`src/rtl/credential_entry_ctrl.sv`:
```
// credential_entry_ctrl: keypad sequencer for the 4-digit username and
// 4-digit password fed to the unlocker. It issues a one-cycle submit and
// waits for the verdict. It also enforces an inactivity timeout and a lockout
// after repeated failed attempts.
// Optional build macro: CRED_AUTOSUBMIT_EN. When it is defined, storing the
// 8th digit submits automatically and the enter key does nothing.
module credential_entry_ctrl #(
  parameter int unsigned TIMEOUT_TICKS = 10,
  parameter int unsigned LOCKOUT_TICKS = 30,
  parameter int unsigned MAX_FAILS     = 3
) (
  input  logic       clk,
  input  logic       rst,
  input  logic       keyValid,
  input  logic [3:0] keyCode,
  input  logic       tickEn,
  input  logic       resetCount,
  input  logic       authValid,
  input  logic       authPass,
  output logic [3:0] userNameInput0,
  output logic [3:0] userNameInput1,
  output logic [3:0] userNameInput2,
  output logic [3:0] userNameInput3,
  output logic [3:0] passwordInput0,
  output logic [3:0] passwordInput1,
  output logic [3:0] passwordInput2,
  output logic [3:0] passwordInput3,
  output logic [3:0] inputCount,
  output logic       submit,
  output logic       busy,
  output logic       lockedOut,
  output logic       entryTimeout
);

  localparam int unsigned IDLE_W = $clog2(TIMEOUT_TICKS + 1);
  localparam int unsigned LOCK_W = $clog2(LOCKOUT_TICKS + 1);
  localparam int unsigned FAIL_W = 3;

  localparam logic [3:0] KEY_MAX_DIGIT = 4'h9;
  localparam logic [3:0] KEY_CLEAR     = 4'hA;
  localparam logic [3:0] KEY_BACK      = 4'hB;
  localparam logic [3:0] KEY_ENTER     = 4'hE;

  typedef enum logic [2:0] {
    IDLE    = 3'd0,
    USER    = 3'd1,
    PASS    = 3'd2,
    WAIT    = 3'd3,
    LOCKOUT = 3'd4
  } state_t;

  state_t            state;
  logic [3:0]        slot [8];
  logic [IDLE_W-1:0] idle_cnt;
  logic [LOCK_W-1:0] lock_cnt;
  logic [FAIL_W-1:0] fail_cnt;

  // Digit outputs are the slot registers themselves (0-3 username, 4-7 password)
  assign userNameInput0 = slot[0];
  assign userNameInput1 = slot[1];
  assign userNameInput2 = slot[2];
  assign userNameInput3 = slot[3];
  assign passwordInput0 = slot[4];
  assign passwordInput1 = slot[5];
  assign passwordInput2 = slot[6];
  assign passwordInput3 = slot[7];

  // Entry sequencer: state, slots, counters and registered strobes
  always_ff @(posedge clk or posedge rst) begin
    if (rst) begin
      state        <= IDLE;
      for (int i = 0; i < 8; i++) slot[i] <= '0;
      inputCount   <= '0;
      submit       <= 1'b0;
      busy         <= 1'b0;
      lockedOut    <= 1'b0;
      entryTimeout <= 1'b0;
      idle_cnt     <= '0;
      lock_cnt     <= '0;
      fail_cnt     <= '0;
    end else begin
      submit       <= 1'b0;
      entryTimeout <= 1'b0;
      case (state)
        IDLE, USER, PASS: begin
          if (resetCount || (keyValid && keyCode == KEY_CLEAR)) begin
            for (int i = 0; i < 8; i++) slot[i] <= '0;
            inputCount <= '0;
            idle_cnt   <= '0;
            state      <= IDLE;
          end else if (keyValid) begin
            // Any key pressed while entering counts as activity, even if it has no effect
            idle_cnt <= '0;
            if (keyCode <= KEY_MAX_DIGIT) begin
              if (inputCount < 4'd8) begin
                slot[inputCount[2:0]] <= keyCode;
                inputCount            <= inputCount + 4'd1;
`ifdef CRED_AUTOSUBMIT_EN
                if (inputCount == 4'd7) begin
                  submit <= 1'b1;
                  busy   <= 1'b1;
                  state  <= WAIT;
                end else
`endif
                state <= (inputCount >= 4'd3) ? PASS : USER;
              end
            end else if (keyCode == KEY_BACK) begin
              if (inputCount != 4'd0) begin
                slot[3'(inputCount - 4'd1)] <= '0;
                inputCount                  <= inputCount - 4'd1;
                if (inputCount == 4'd1)      state <= IDLE;
                else if (inputCount <= 4'd4) state <= USER;
                else                         state <= PASS;
              end
            end else if (keyCode == KEY_ENTER) begin
`ifndef CRED_AUTOSUBMIT_EN
              if (inputCount == 4'd8) begin
                submit <= 1'b1;
                busy   <= 1'b1;
                state  <= WAIT;
              end
`endif
            end
          end else if (tickEn && state != IDLE) begin
            if (idle_cnt == IDLE_W'(TIMEOUT_TICKS - 1)) begin
              for (int i = 0; i < 8; i++) slot[i] <= '0;
              inputCount   <= '0;
              idle_cnt     <= '0;
              entryTimeout <= 1'b1;
              state        <= IDLE;
            end else begin
              idle_cnt <= idle_cnt + IDLE_W'(1);
            end
          end
        end
        WAIT: begin
          if (resetCount || authValid) begin
            for (int i = 0; i < 8; i++) slot[i] <= '0;
            inputCount <= '0;
            busy       <= 1'b0;
            state      <= IDLE;
            // An abort by resetCount leaves the failure history untouched
            if (!resetCount) begin
              if (authPass) begin
                fail_cnt <= '0;
              end else begin
                fail_cnt <= fail_cnt + FAIL_W'(1);
                if (fail_cnt + FAIL_W'(1) == FAIL_W'(MAX_FAILS)) begin
                  lock_cnt  <= LOCK_W'(LOCKOUT_TICKS);
                  lockedOut <= 1'b1;
                  state     <= LOCKOUT;
                end
              end
            end
          end
        end
        LOCKOUT: begin
          if (tickEn) begin
            if (lock_cnt <= LOCK_W'(1)) begin
              lock_cnt  <= '0;
              fail_cnt  <= '0;
              lockedOut <= 1'b0;
              state     <= IDLE;
            end else begin
              lock_cnt <= lock_cnt - LOCK_W'(1);
            end
          end
        end
        default: begin
          state <= IDLE;
        end
      endcase
    end
  end

endmodule
```
`config.mk`:
```
export PLATFORM = ihp-sg13g2
export DESIGN_NAME = credential_entry_ctrl
export DESIGN_NICKNAME = d
export VERILOG_FILES = /design/src/rtl/credential_entry_ctrl.sv
export SDC_FILE = /design/constraint.sdc
export NUM_CORES = 1
export LEC_CHECK = 0
export ABC_AREA = 0
export BUFFER_PORTS_ARGS = -buffer_cell sg13g2_buf_2
export CORE_MARGIN = 24
export CORE_UTILIZATION = 55
export CTS_BUF_LIST = sg13g2_buf_4
export DETAILED_ROUTE_END_ITERATION = 12
export GPL_TIMING_DRIVEN = 0
export PLACE_DENSITY = 0.78
export SYNTH_ARGS = -nofsm -noshare
export SYNTH_HDL_FRONTEND = slang
export SYNTH_SLANG_ARGS = --single-unit
```
`constraint.sdc`:
```
create_clock -name clk -period 1.3 [get_ports clk]
set_input_delay 0 -clock clk [delete_from_list [all_inputs] [get_ports clk]]
set_output_delay 0 -clock clk [all_outputs]
set_load 0.005 [all_outputs]
```
==> results of run 1 <==
[metal layers]
layer / part of all wire (%) / routed length (um)
Metal5: 0.16 / 19
Metal2: 50 / 5790
Metal3: 44 / 5160
Metal4: 5.7 / 661
[registers in the layout, summed over array words and instances, names as in the netlist, 3 cells and up]
register,count
userNameInput3,4
lock_cnt,5
passwordInput3,4
idle_cnt,4
inputCount,4
state,3
fail_cnt,3
userNameInput1,4
passwordInput0,4
passwordInput1,4
userNameInput2,4
passwordInput2,4
userNameInput0,4
[tightest hold or removal path: stages]
cell,delay [ns]
buf_2,0.09
nor3_1,0.06
nand3_1,0.06
nor2_1,0.04
[timing repair]
item | CTS | global route
setup endpoints to repair | 43 | 45
endpoints found under the hold margin | 3 | 0
gates resized for setup | 40 | 31
pin swaps | 16 | 34
setup buffers | 29 | 24
hold buffers | 1 | 0
[power breakdown]
group / switching [mW] / internal [mW]
clock: 0.338 / 0.258
combinational: 0.325 / 0.272
sequential: 0.0781 / 2.45
[metrics by stage]
step / utilization, % / hold slack (ns) / power [mW] / instance area [um2] / worst slack (ns)
floorplan: - / 0.138 / 2.85 / 5390 / 0.0999
global placement: 62.5 / 0.224 / 2.99 / 5840 / -0.274
detailed placement: 63.8 / 0.225 / 3.03 / 5960 / -0.375
CTS: 69.5 / 0.00957 / 3.71 / 6490 / -0.0246
global route: 72.1 / 0.0273 / 3.87 / 6740 / -0.127
finish: 72.1 / 0.0450 / 3.72 / 6740 / -0.0441
[cells in the final DEF (no fill, tap or decap), drive strengths merged, types with 2 or more instances in the layout]
cell type  synthesis  routed
o21ai             47      47
nor2              32      32
or3                4       4
and3               5       5
buf               17     139
nand3             11      11
inv               15      16
nand2b            10      10
mux2               5       5
nand4             10      10
a22oi              6       6
or2                6       6
or4                2       2
nor2b             11      11
a21o              20      20
nand2             38      38
a21oi             16      16
a221oi             2       2
and2              13      13
dfrbpq            55      55
nor3              11      11
[kinds of logic after synthesis]
family,Yosys count
AOI/OAI and AO/OA,91
buffers and inverters,32
muxes,5
xor gates and xnor gates,2
DFF,55
and+or+nand+nor,156
[worst max path at each step]
stage                  startpoint                 to  depth (start not counted)
finish              inputCount[2]  passwordInput3[3]                          9
global placement              rst  passwordInput3[0]                          2
global route          idle_cnt[0]  userNameInput0[3]                          8
detailed placement  inputCount[0]  passwordInput0[0]                         11
CTS                 inputCount[2]  userNameInput0[3]                         10
floorplan           inputCount[0]  userNameInput3[3]                          9
[area by class of cell]
cell class	count	area [um2]	share of cell area (%)
clock buffer	9	131	1.94
clock inverter	1	5.44	0.0808
buffer	13	152	2.26
multi-input combinational	254	2560	38.0
sequential	55	2710	40.2
timing repair buffer	118	1090	16.2
inverter	15	87.1	1.29
==> flow_summary.toml, run 1 <==
[yosys]
syn_inst = 341
synth-seq-cells = 55
muxShareOfSynthArea_pct = 1.68
synthDistinctLibCells = 34
synth_comb_area_leader = "simple AND/OR/NAND/NOR gates"
yosys.area_share.xor_xnor_pct = 0.539
avgSynthCellArea_um2 = 15.8
synth_compound_area_share_pct = 17.5
synth_top_area_cell = "dfrbpq_1"
synth_top_area_share_pct = 50.0
seq_area_frac_synth_pct = 50.0
yosysWarnings = 1
synth-simple-area-share_pct = 25.5
synthTopCellsByArea = "dfrbpq_1, o21ai_1, nand2_1, a21o_1, nor2_1"
synthFlopType = "dfrbpq_1"
synth_nets = 352
yosysMostFrequentCell = "dfrbpq_1"
ys_top_cells_by_count = "dfrbpq_1, o21ai_1, nand2_1"
syn_area_mm2 = 0.00539

[place]
place_inst = 408
io_buffers = 50
routabilityCongestion = 0.511
dp_hpwl_mm = 8.04

[timing]
slew_violations = 0
hold_viol_final = 0
slew_headroom_pct = 90.3
fin_setup_tns_ns = -0.325
tightest_slew_ns = 0.243
drv_fanout = 0
finalClockSkew_ns = 0.00638
fin_crit_sh_pct = 103
rsz0062_at_grt = "true"
setup_viol = 21
fin_crit_ns = 1.34
setup_ws_ns = -0.0441
max_freq_ghz = 0.744

[hold_path]
min_from = "keyCode[0]"
hold_class = "in2reg"
worstHoldEndpoint = "submit"
hold_depth = 4

[global_routing]
grt_use_metal3_pct = 11.3
grt_pass1_vias = 2879
grt_usage_pct = 7.22
grt_pass1_wl_mm = 18.0
gr-total-overflow = 0
antenna_found_initial = 0
grt_max_degree = 9
grt_use_metal4_pct = 0.510
grt_util_metal2_pct = 17.8
busiest_layer = "Metal2"

[setup_path]
setup.worst_path.end_class = "flop"
crit_type = "reg2reg"
cp_num_buf_inv = 3
r2r-start = "inputCount[2]"
cpLargestDelayFamily = "simple AND/OR/NAND/NOR gates"
max_stage_delay_ns = 0.20
slowest_stage = "dfrbpq_2"
crit_fanout = 7
arrival_ns = 1.45
reg2reg_slack_ns = -0.04
worstSetupStartpointType = "flop"
required_ns = 1.41
ff2ff_path_depth = 9
crit_chain = "or3_1 > o21ai_1 > nand4_1 > buf_2 > buf_1 > and3_2 > nand3_1 > buf_4 > o21ai_1"
crit_top_cell = "o21ai_1"
r2r-end = "passwordInput3[3]"

[layout]
fillers = 437
nets = 477
drive_gt1_share_pct = 28.4
antenna_cells = 0
final_cells = 465
syn_to_final_growth_pct = 25.1

[drt]
drt_wl_total_mm = 11.6
postRouteAntennaNets = 0
drc = 0
vias_per_cell = 6.24
drt-initial-drc-count = 174
vias = 2901
post_drt_wl_per_cell_um = 25.0
first_pass_iters = 4

[die]
fp-row-count = 25
start_util_pct = 57.7
coreArea_mm2 = 0.00934
num_tap_cells = 0
die_y_um = 147
dieArea_mm2 = 0.0216
die_x_um = 147
io_pins = 51

[power_and_ir_drop]
power.density_mw_per_mm2 = 552
p_leak_nw = 205
vdd_drop_max_v = 0.00520

[clock_tree]
clk_path_buf_depth = 2
cts_root_buf = "buf_4"
cts_buffers = 9
cts_tree = "built"
clk_pin_slew_ns = 0.05
clkLatencyLatePin_ns = 0.23
htree_levels = 3
clock_sinks = 55

[flow_run]
cap_violations = 0

[outcome]
outcome = "finished, violations left"
violations = "setup timing"
Power figures use the tool's default switching activity.
==> run 2, diff against run 1 <==
--- a/constraint.sdc
+++ b/constraint.sdc
@@ -3,2 +3,2 @@
 set_output_delay 0 -clock clk [all_outputs]
-set_load 0.005 [all_outputs]
+set_load 0.05 [all_outputs]
==> flow_summary.toml, run 2 (synthesized netlist as in run 1, its figures left out) <==
[hold_path]
min_from = "tickEn"
hold_class = "in2reg"
worstHoldEndpoint = "state[2]"
hold_depth = 3

[timing]
hold_viol_final = 0
slew_headroom_pct = 89.3
slew_violations = 0
finalClockSkew_ns = 0.0171
rsz0062_at_grt = "true"
max_freq_ghz = 0.709
tightest_slew_ns = 0.268
setup_ws_ns = -0.110
setup_viol = 35
fin_crit_ns = 1.41
fin_crit_sh_pct = 108
drv_fanout = 0

[place]
io_buffers = 50
post-place-ws_ns = -0.345
dp_hpwl_mm = 8.08
routabilityCongestion = 0.513
place_inst = 407

[clock_tree]
clkLatencyLatePin_ns = 0.25
cts_tree = "built"
clk_path_buf_depth = 2
htree_levels = 3
cts_buffers = 9
clock_sinks = 55
cts_root_buf = "buf_4"
clk_pin_slew_ns = 0.07

[layout]
nets = 484
antenna_cells = 0
post-route-util_pct = 73.9
drive_gt1_share_pct = 28.7
layout_commonest_cell = "buf_2"
regMostFlops = "lock_cnt"
largest_reg_flops = 5
final_cells = 478
final_cell_mix = "buf_2, buf_1, dfrbpq_1, o21ai_1, nand2_1"
syn_to_final_growth_pct = 28.2

[die]
start_util_pct = 57.7
fp-row-count = 25
dieArea_mm2 = 0.0216
die_x_um = 147
coreArea_mm2 = 0.00934
num_tap_cells = 0
io_pins = 51
die_y_um = 147

[global_routing]
antenna_found_initial = 0
grt_usage_pct = 7.33
grt_pass1_vias = 2892
grt_max_degree = 9
gr-total-overflow = 0
grt_pass1_wl_mm = 18.3

[power_and_ir_drop]
seqPwrFrac_pct = 63.9
power.density_mw_per_mm2 = 571
p_sw_uw = 896
pwr-share-comb_pct = 19.3
power.total_mw = 3.94
vdd_drop_max_v = 0.00743
swShare_pct = 22.7
clockPowerShare_pct = 16.9
p_int_mw = 3.05
p_leak_nw = 199

[drt]
vias = 2960
drt-initial-drc-count = 213
vias_per_cell = 6.19
drt_wl_total_mm = 12.0
first_pass_iters = 4
post_drt_wl_per_cell_um = 25.0
postRouteAntennaNets = 0
drc = 0

[setup_path]
crit_top_cell = "buf_1"
setup.worst_path.end_class = "flop"
cp_num_buf_inv = 6
reg2reg_slack_ns = -0.11
slowest_stage = "dfrbpq_2"
crit_chain = "buf_1 > a21oi_2 > buf_1 > nand4_1 > buf_2 > buf_1 > and3_1 > buf_8 > nand3_1 > buf_2 > o21ai_1"
worstSetupStartpointType = "flop"
arrival_ns = 1.51
r2r-start = "state[0]"
crit_type = "reg2reg"
cpLargestDelayFamily = "buffers and inverters"
r2r-end = "userNameInput0[3]"
max_stage_delay_ns = 0.22
ff2ff_path_depth = 11
required_ns = 1.40
crit_fanout = 7

[outcome]
outcome = "finished, violations left"
violations = "setup timing"

[flow_run]
cap_violations = 0
## run 2: cell count changes in the layout (fill, tap and decap cells not counted), sizes merged
cell,change
buf,+7
inv,+6
## run 2: how the worst max path moves through the flow
stage,startpoint,end,slack (ns),depth (start not counted)
2_1_floorplan,inputCount[0],userNameInput3[3],0.02,9
3_3_place_gp,rst,passwordInput3[1],-0.28,2
3_5_place_dp,inputCount[2],passwordInput2[3],-0.34,11
4_1_cts,inputCount[2],passwordInput3[3],-0.05,12
5_1_grt,state[0],userNameInput0[3],-0.18,11
6_report,state[0],userNameInput0[3],-0.11,11
## run 2: layer usage
metal   vias up  GRT usage [%]  wire length (um)
Metal3      118           11.6              5250
Metal2     1350           18.5              6120
Metal5        -              0                 0
Metal1     1492              -                 -
Metal4        0              0               576
## run 2: worst min-delay path, cell delays in order
cell and delay, ns:
buf_2 0.07, a21oi_1 0.07, a21o_1 0.09
## run 2: power groups by stage
stage	clock network, mW	registers [mW]	logic [mW]
2_1_floorplan	0	2.63	0.320
6_report	0.665	2.52	0.759
3_5_place_dp	0	2.55	0.568
4_1_cts	0.682	2.51	0.703
3_3_place_gp	0	2.55	0.536
5_1_grt	0.734	2.52	0.817
## run 2: layout make-up
| cell class | count | area [um2] |
|---|---|---|
| clock buffers | 9 | 131 |
| repair buffers | 122 | 1150 |
| multi-input cells | 254 | 2570 |
| clock inverters | 7 | 38.1 |
| inverters | 15 | 83.5 |
| flip-flops and latches | 55 | 2710 |
| fillers | 421 | 2440 |
| plain buffers | 16 | 223 |
## run 2: repair_timing
| item | 4_1_cts | 5_1_grt |
|---|---|---|
| setup buffers | 38 | 20 |
| resized for setup | 49 | 22 |
| setup endpoints to repair | 42 | 45 |
| hold endpoints to repair | 1 | 0 |
| hold buffers | 1 | 0 |
| pin swaps | 29 | 25 |
| cloned | 0 | 0 |
## run 2: stage by stage
step / area [um2] / TNS (ns) / hold WS (ns)
after detailed placement: 5960 / -7.77 / 0.244
after global routing: 6910 / -4.51 / 0.0186
after global placement: 5850 / -16.94 / 0.240
after CTS: 6690 / -0.638 / 0.0200
after floorplan: 5390 / 0 / 0.138
final: 6910 / -1.43 / 0.0306
==> run 3, diff against run 2 <==
CORE_UTILIZATION = 45   (was 55)
PLACE_DENSITY = 0.66   (was 0.78)
==> flow_summary.toml, run 3 (synthesized netlist as in run 1, its figures left out) <==
[power_and_ir_drop]
power.total_mw = 3.91
vdd_drop_max_v = 0.00570
power.density_mw_per_mm2 = 577
p_leak_nw = 331

[die]
start_util_pct = 46.7
dieArea_mm2 = 0.0248
io_pins = 51
num_tap_cells = 0
fp-row-count = 28
die_y_um = 157
coreArea_mm2 = 0.0115
die_x_um = 157

[place]
routabilityCongestion = 0.496
dp_hpwl_mm = 8.39
io_buffers = 50

[layout]
antenna_cells = 0
fillers = 643
syn_to_final_growth_pct = 25.8
final_cell_mix = "buf_2, o21ai_1, dfrbpq_1, buf_1, nand2_1"
largest_reg_flops = 5
drive_gt1_share_pct = 28.5
regMostFlops = "lock_cnt"
layout_commonest_cell = "buf_2"
nets = 472

[timing]
fin_crit_ns = 1.32
max_freq_ghz = 0.759
tightest_slew_ns = 0.272
slew_headroom_pct = 89.1
fin_crit_sh_pct = 101
whs_ns = 0.0158
setup_viol = 9
rsz0062_at_grt = "true"
setup_ws_ns = -0.0168
finalClockSkew_ns = 0.0108
slew_violations = 0
hold_viol_final = 0
drv_fanout = 0

[clock_tree]
cts_buffers = 9
clock_sinks = 55
cts_tree = "built"
clkLatencyLatePin_ns = 0.25
htree_levels = 3
clk_pin_slew_ns = 0.06
cts_root_buf = "buf_4"
clk_path_buf_depth = 2

[drt]
drt-initial-drc-count = 192
post_drt_wl_per_cell_um = 25.4
first_pass_iters = 6
postRouteAntennaNets = 0
drc = 0
vias_per_cell = 6.26
drt_wl_total_mm = 11.8
vias = 2915

[global_routing]
grt_pass1_wl_mm = 18.5
antenna_found_initial = 0
grt_pass1_vias = 2877
grt_max_degree = 9
gr-total-overflow = 0
grt_usage_pct = 6.55

[setup_path]
worstSetupStartpointType = "flop"
cpLargestDelayFamily = "simple AND/OR/NAND/NOR gates"
crit_chain = "or3_2 > nand4_1 > a21oi_2 > nand3_1 > buf_4 > buf_16 > o21ai_1 > o21ai_1"
crit_fanout = 8
setup.worst_path.end_class = "flop"
max_stage_delay_ns = 0.23
cp_num_buf_inv = 2
crit_type = "reg2reg"
crit_top_cell = "o21ai_1"
ff2ff_path_depth = 8
path_depth = 8
required_ns = 1.42
arrival_ns = 1.44
slowest_stage = "dfrbpq_2"

[hold_path]
hold_depth = 4
hold_class = "in2reg"

[outcome]
violations = "setup timing"
outcome = "finished, violations left"

[flow_run]
cap_violations = 0
## run 3: changes by cell type in the layout (fill, tap and decap cells not counted), moves of 3 or more
cell | before | now
buf_1 | 59 | 44
nor2_2 | 13 | 7
nor2_1 | 19 | 25
buf_4 | 15 | 18
## run 3: stage by stage
| step | setup WS (ns) | instance area (um2) | util (%) | setup TNS (ns) | std cells |
|---|---|---|---|---|---|
| after floorplan | 0.0230 | 5390 | - | 0 | 341 |
| after global placement | -0.313 | 5850 | 50.7 | -19.49 | 391 |
| after detailed placement | -0.367 | 5970 | 51.8 | -8.30 | 408 |
| after CTS | -0.0741 | 6590 | 57.1 | -1.55 | 454 |
| after global routing | -0.104 | 6780 | 58.8 | -2.00 | 466 |
| final | -0.0168 | 6780 | 58.8 | -0.0608 | 466 |
## run 3: what timing repair did
action / CTS / global route
gates resized for setup: 33 / 31
hold buffers: 2 / 0
setup buffers: 29 / 14
endpoints found under the setup margin: 43 / 42
hold endpoints to repair: 2 / 0
pin swaps: 17 / 26
## run 3: path summary, 6_finish.rpt
| path | slack, ns | from | endpoint |
|---|---|---|---|
| max | -0.02 | state[2] | passwordInput0[0] |
| min | 0.02 | keyValid | entryTimeout |
| max reg2reg | -0.02 | state[2] | passwordInput0[0] |
| min reg2reg | 0.29 | userNameInput0[0] | userNameInput0[0] |
| max in group asynchronous | 0.61 | rst | userNameInput3[0] |
| min in group asynchronous | 0.12 | rst | passwordInput0[1] |
## run 3: per-layer routing
metal   track usage (%)  up-vias  wire, um
Metal1                -     1467         -
Metal2             16.1     1368      5910
Metal3             10.7       80      5530
Metal4                0        0       380
Metal5                0        -         0
## run 3: worst register-to-register path, stage by stage (launching register included)
cell,delay [ns]
dfrbpq_2,0.23
or3_2,0.11
nand4_1,0.14
a21oi_2,0.14
nand3_1,0.17
buf_4,0.14
buf_16,0.08
o21ai_1,0.11
o21ai_1,0.07
## run 3: power by group
group | total, mW | switching (mW) | internal, mW
sequential | 2.52 | 0.0769 | 2.44
combinational | 0.718 | 0.413 | 0.305
clock | 0.670 | 0.397 | 0.273
total | 3.91 | 0.887 | 3.02
## run 3: cell type report
type	count	area (um2)	share of cell area, %
Multi-Input combinational cell	254	2550	37.6
Inverter	15	87.1	1.29
Buffer	16	194	2.86
Clock inverter	7	38.1	0.562
Sequential cell	55	2710	40.0
Clock buffer	9	131	1.93
Timing Repair Buffer	110	1070	15.8
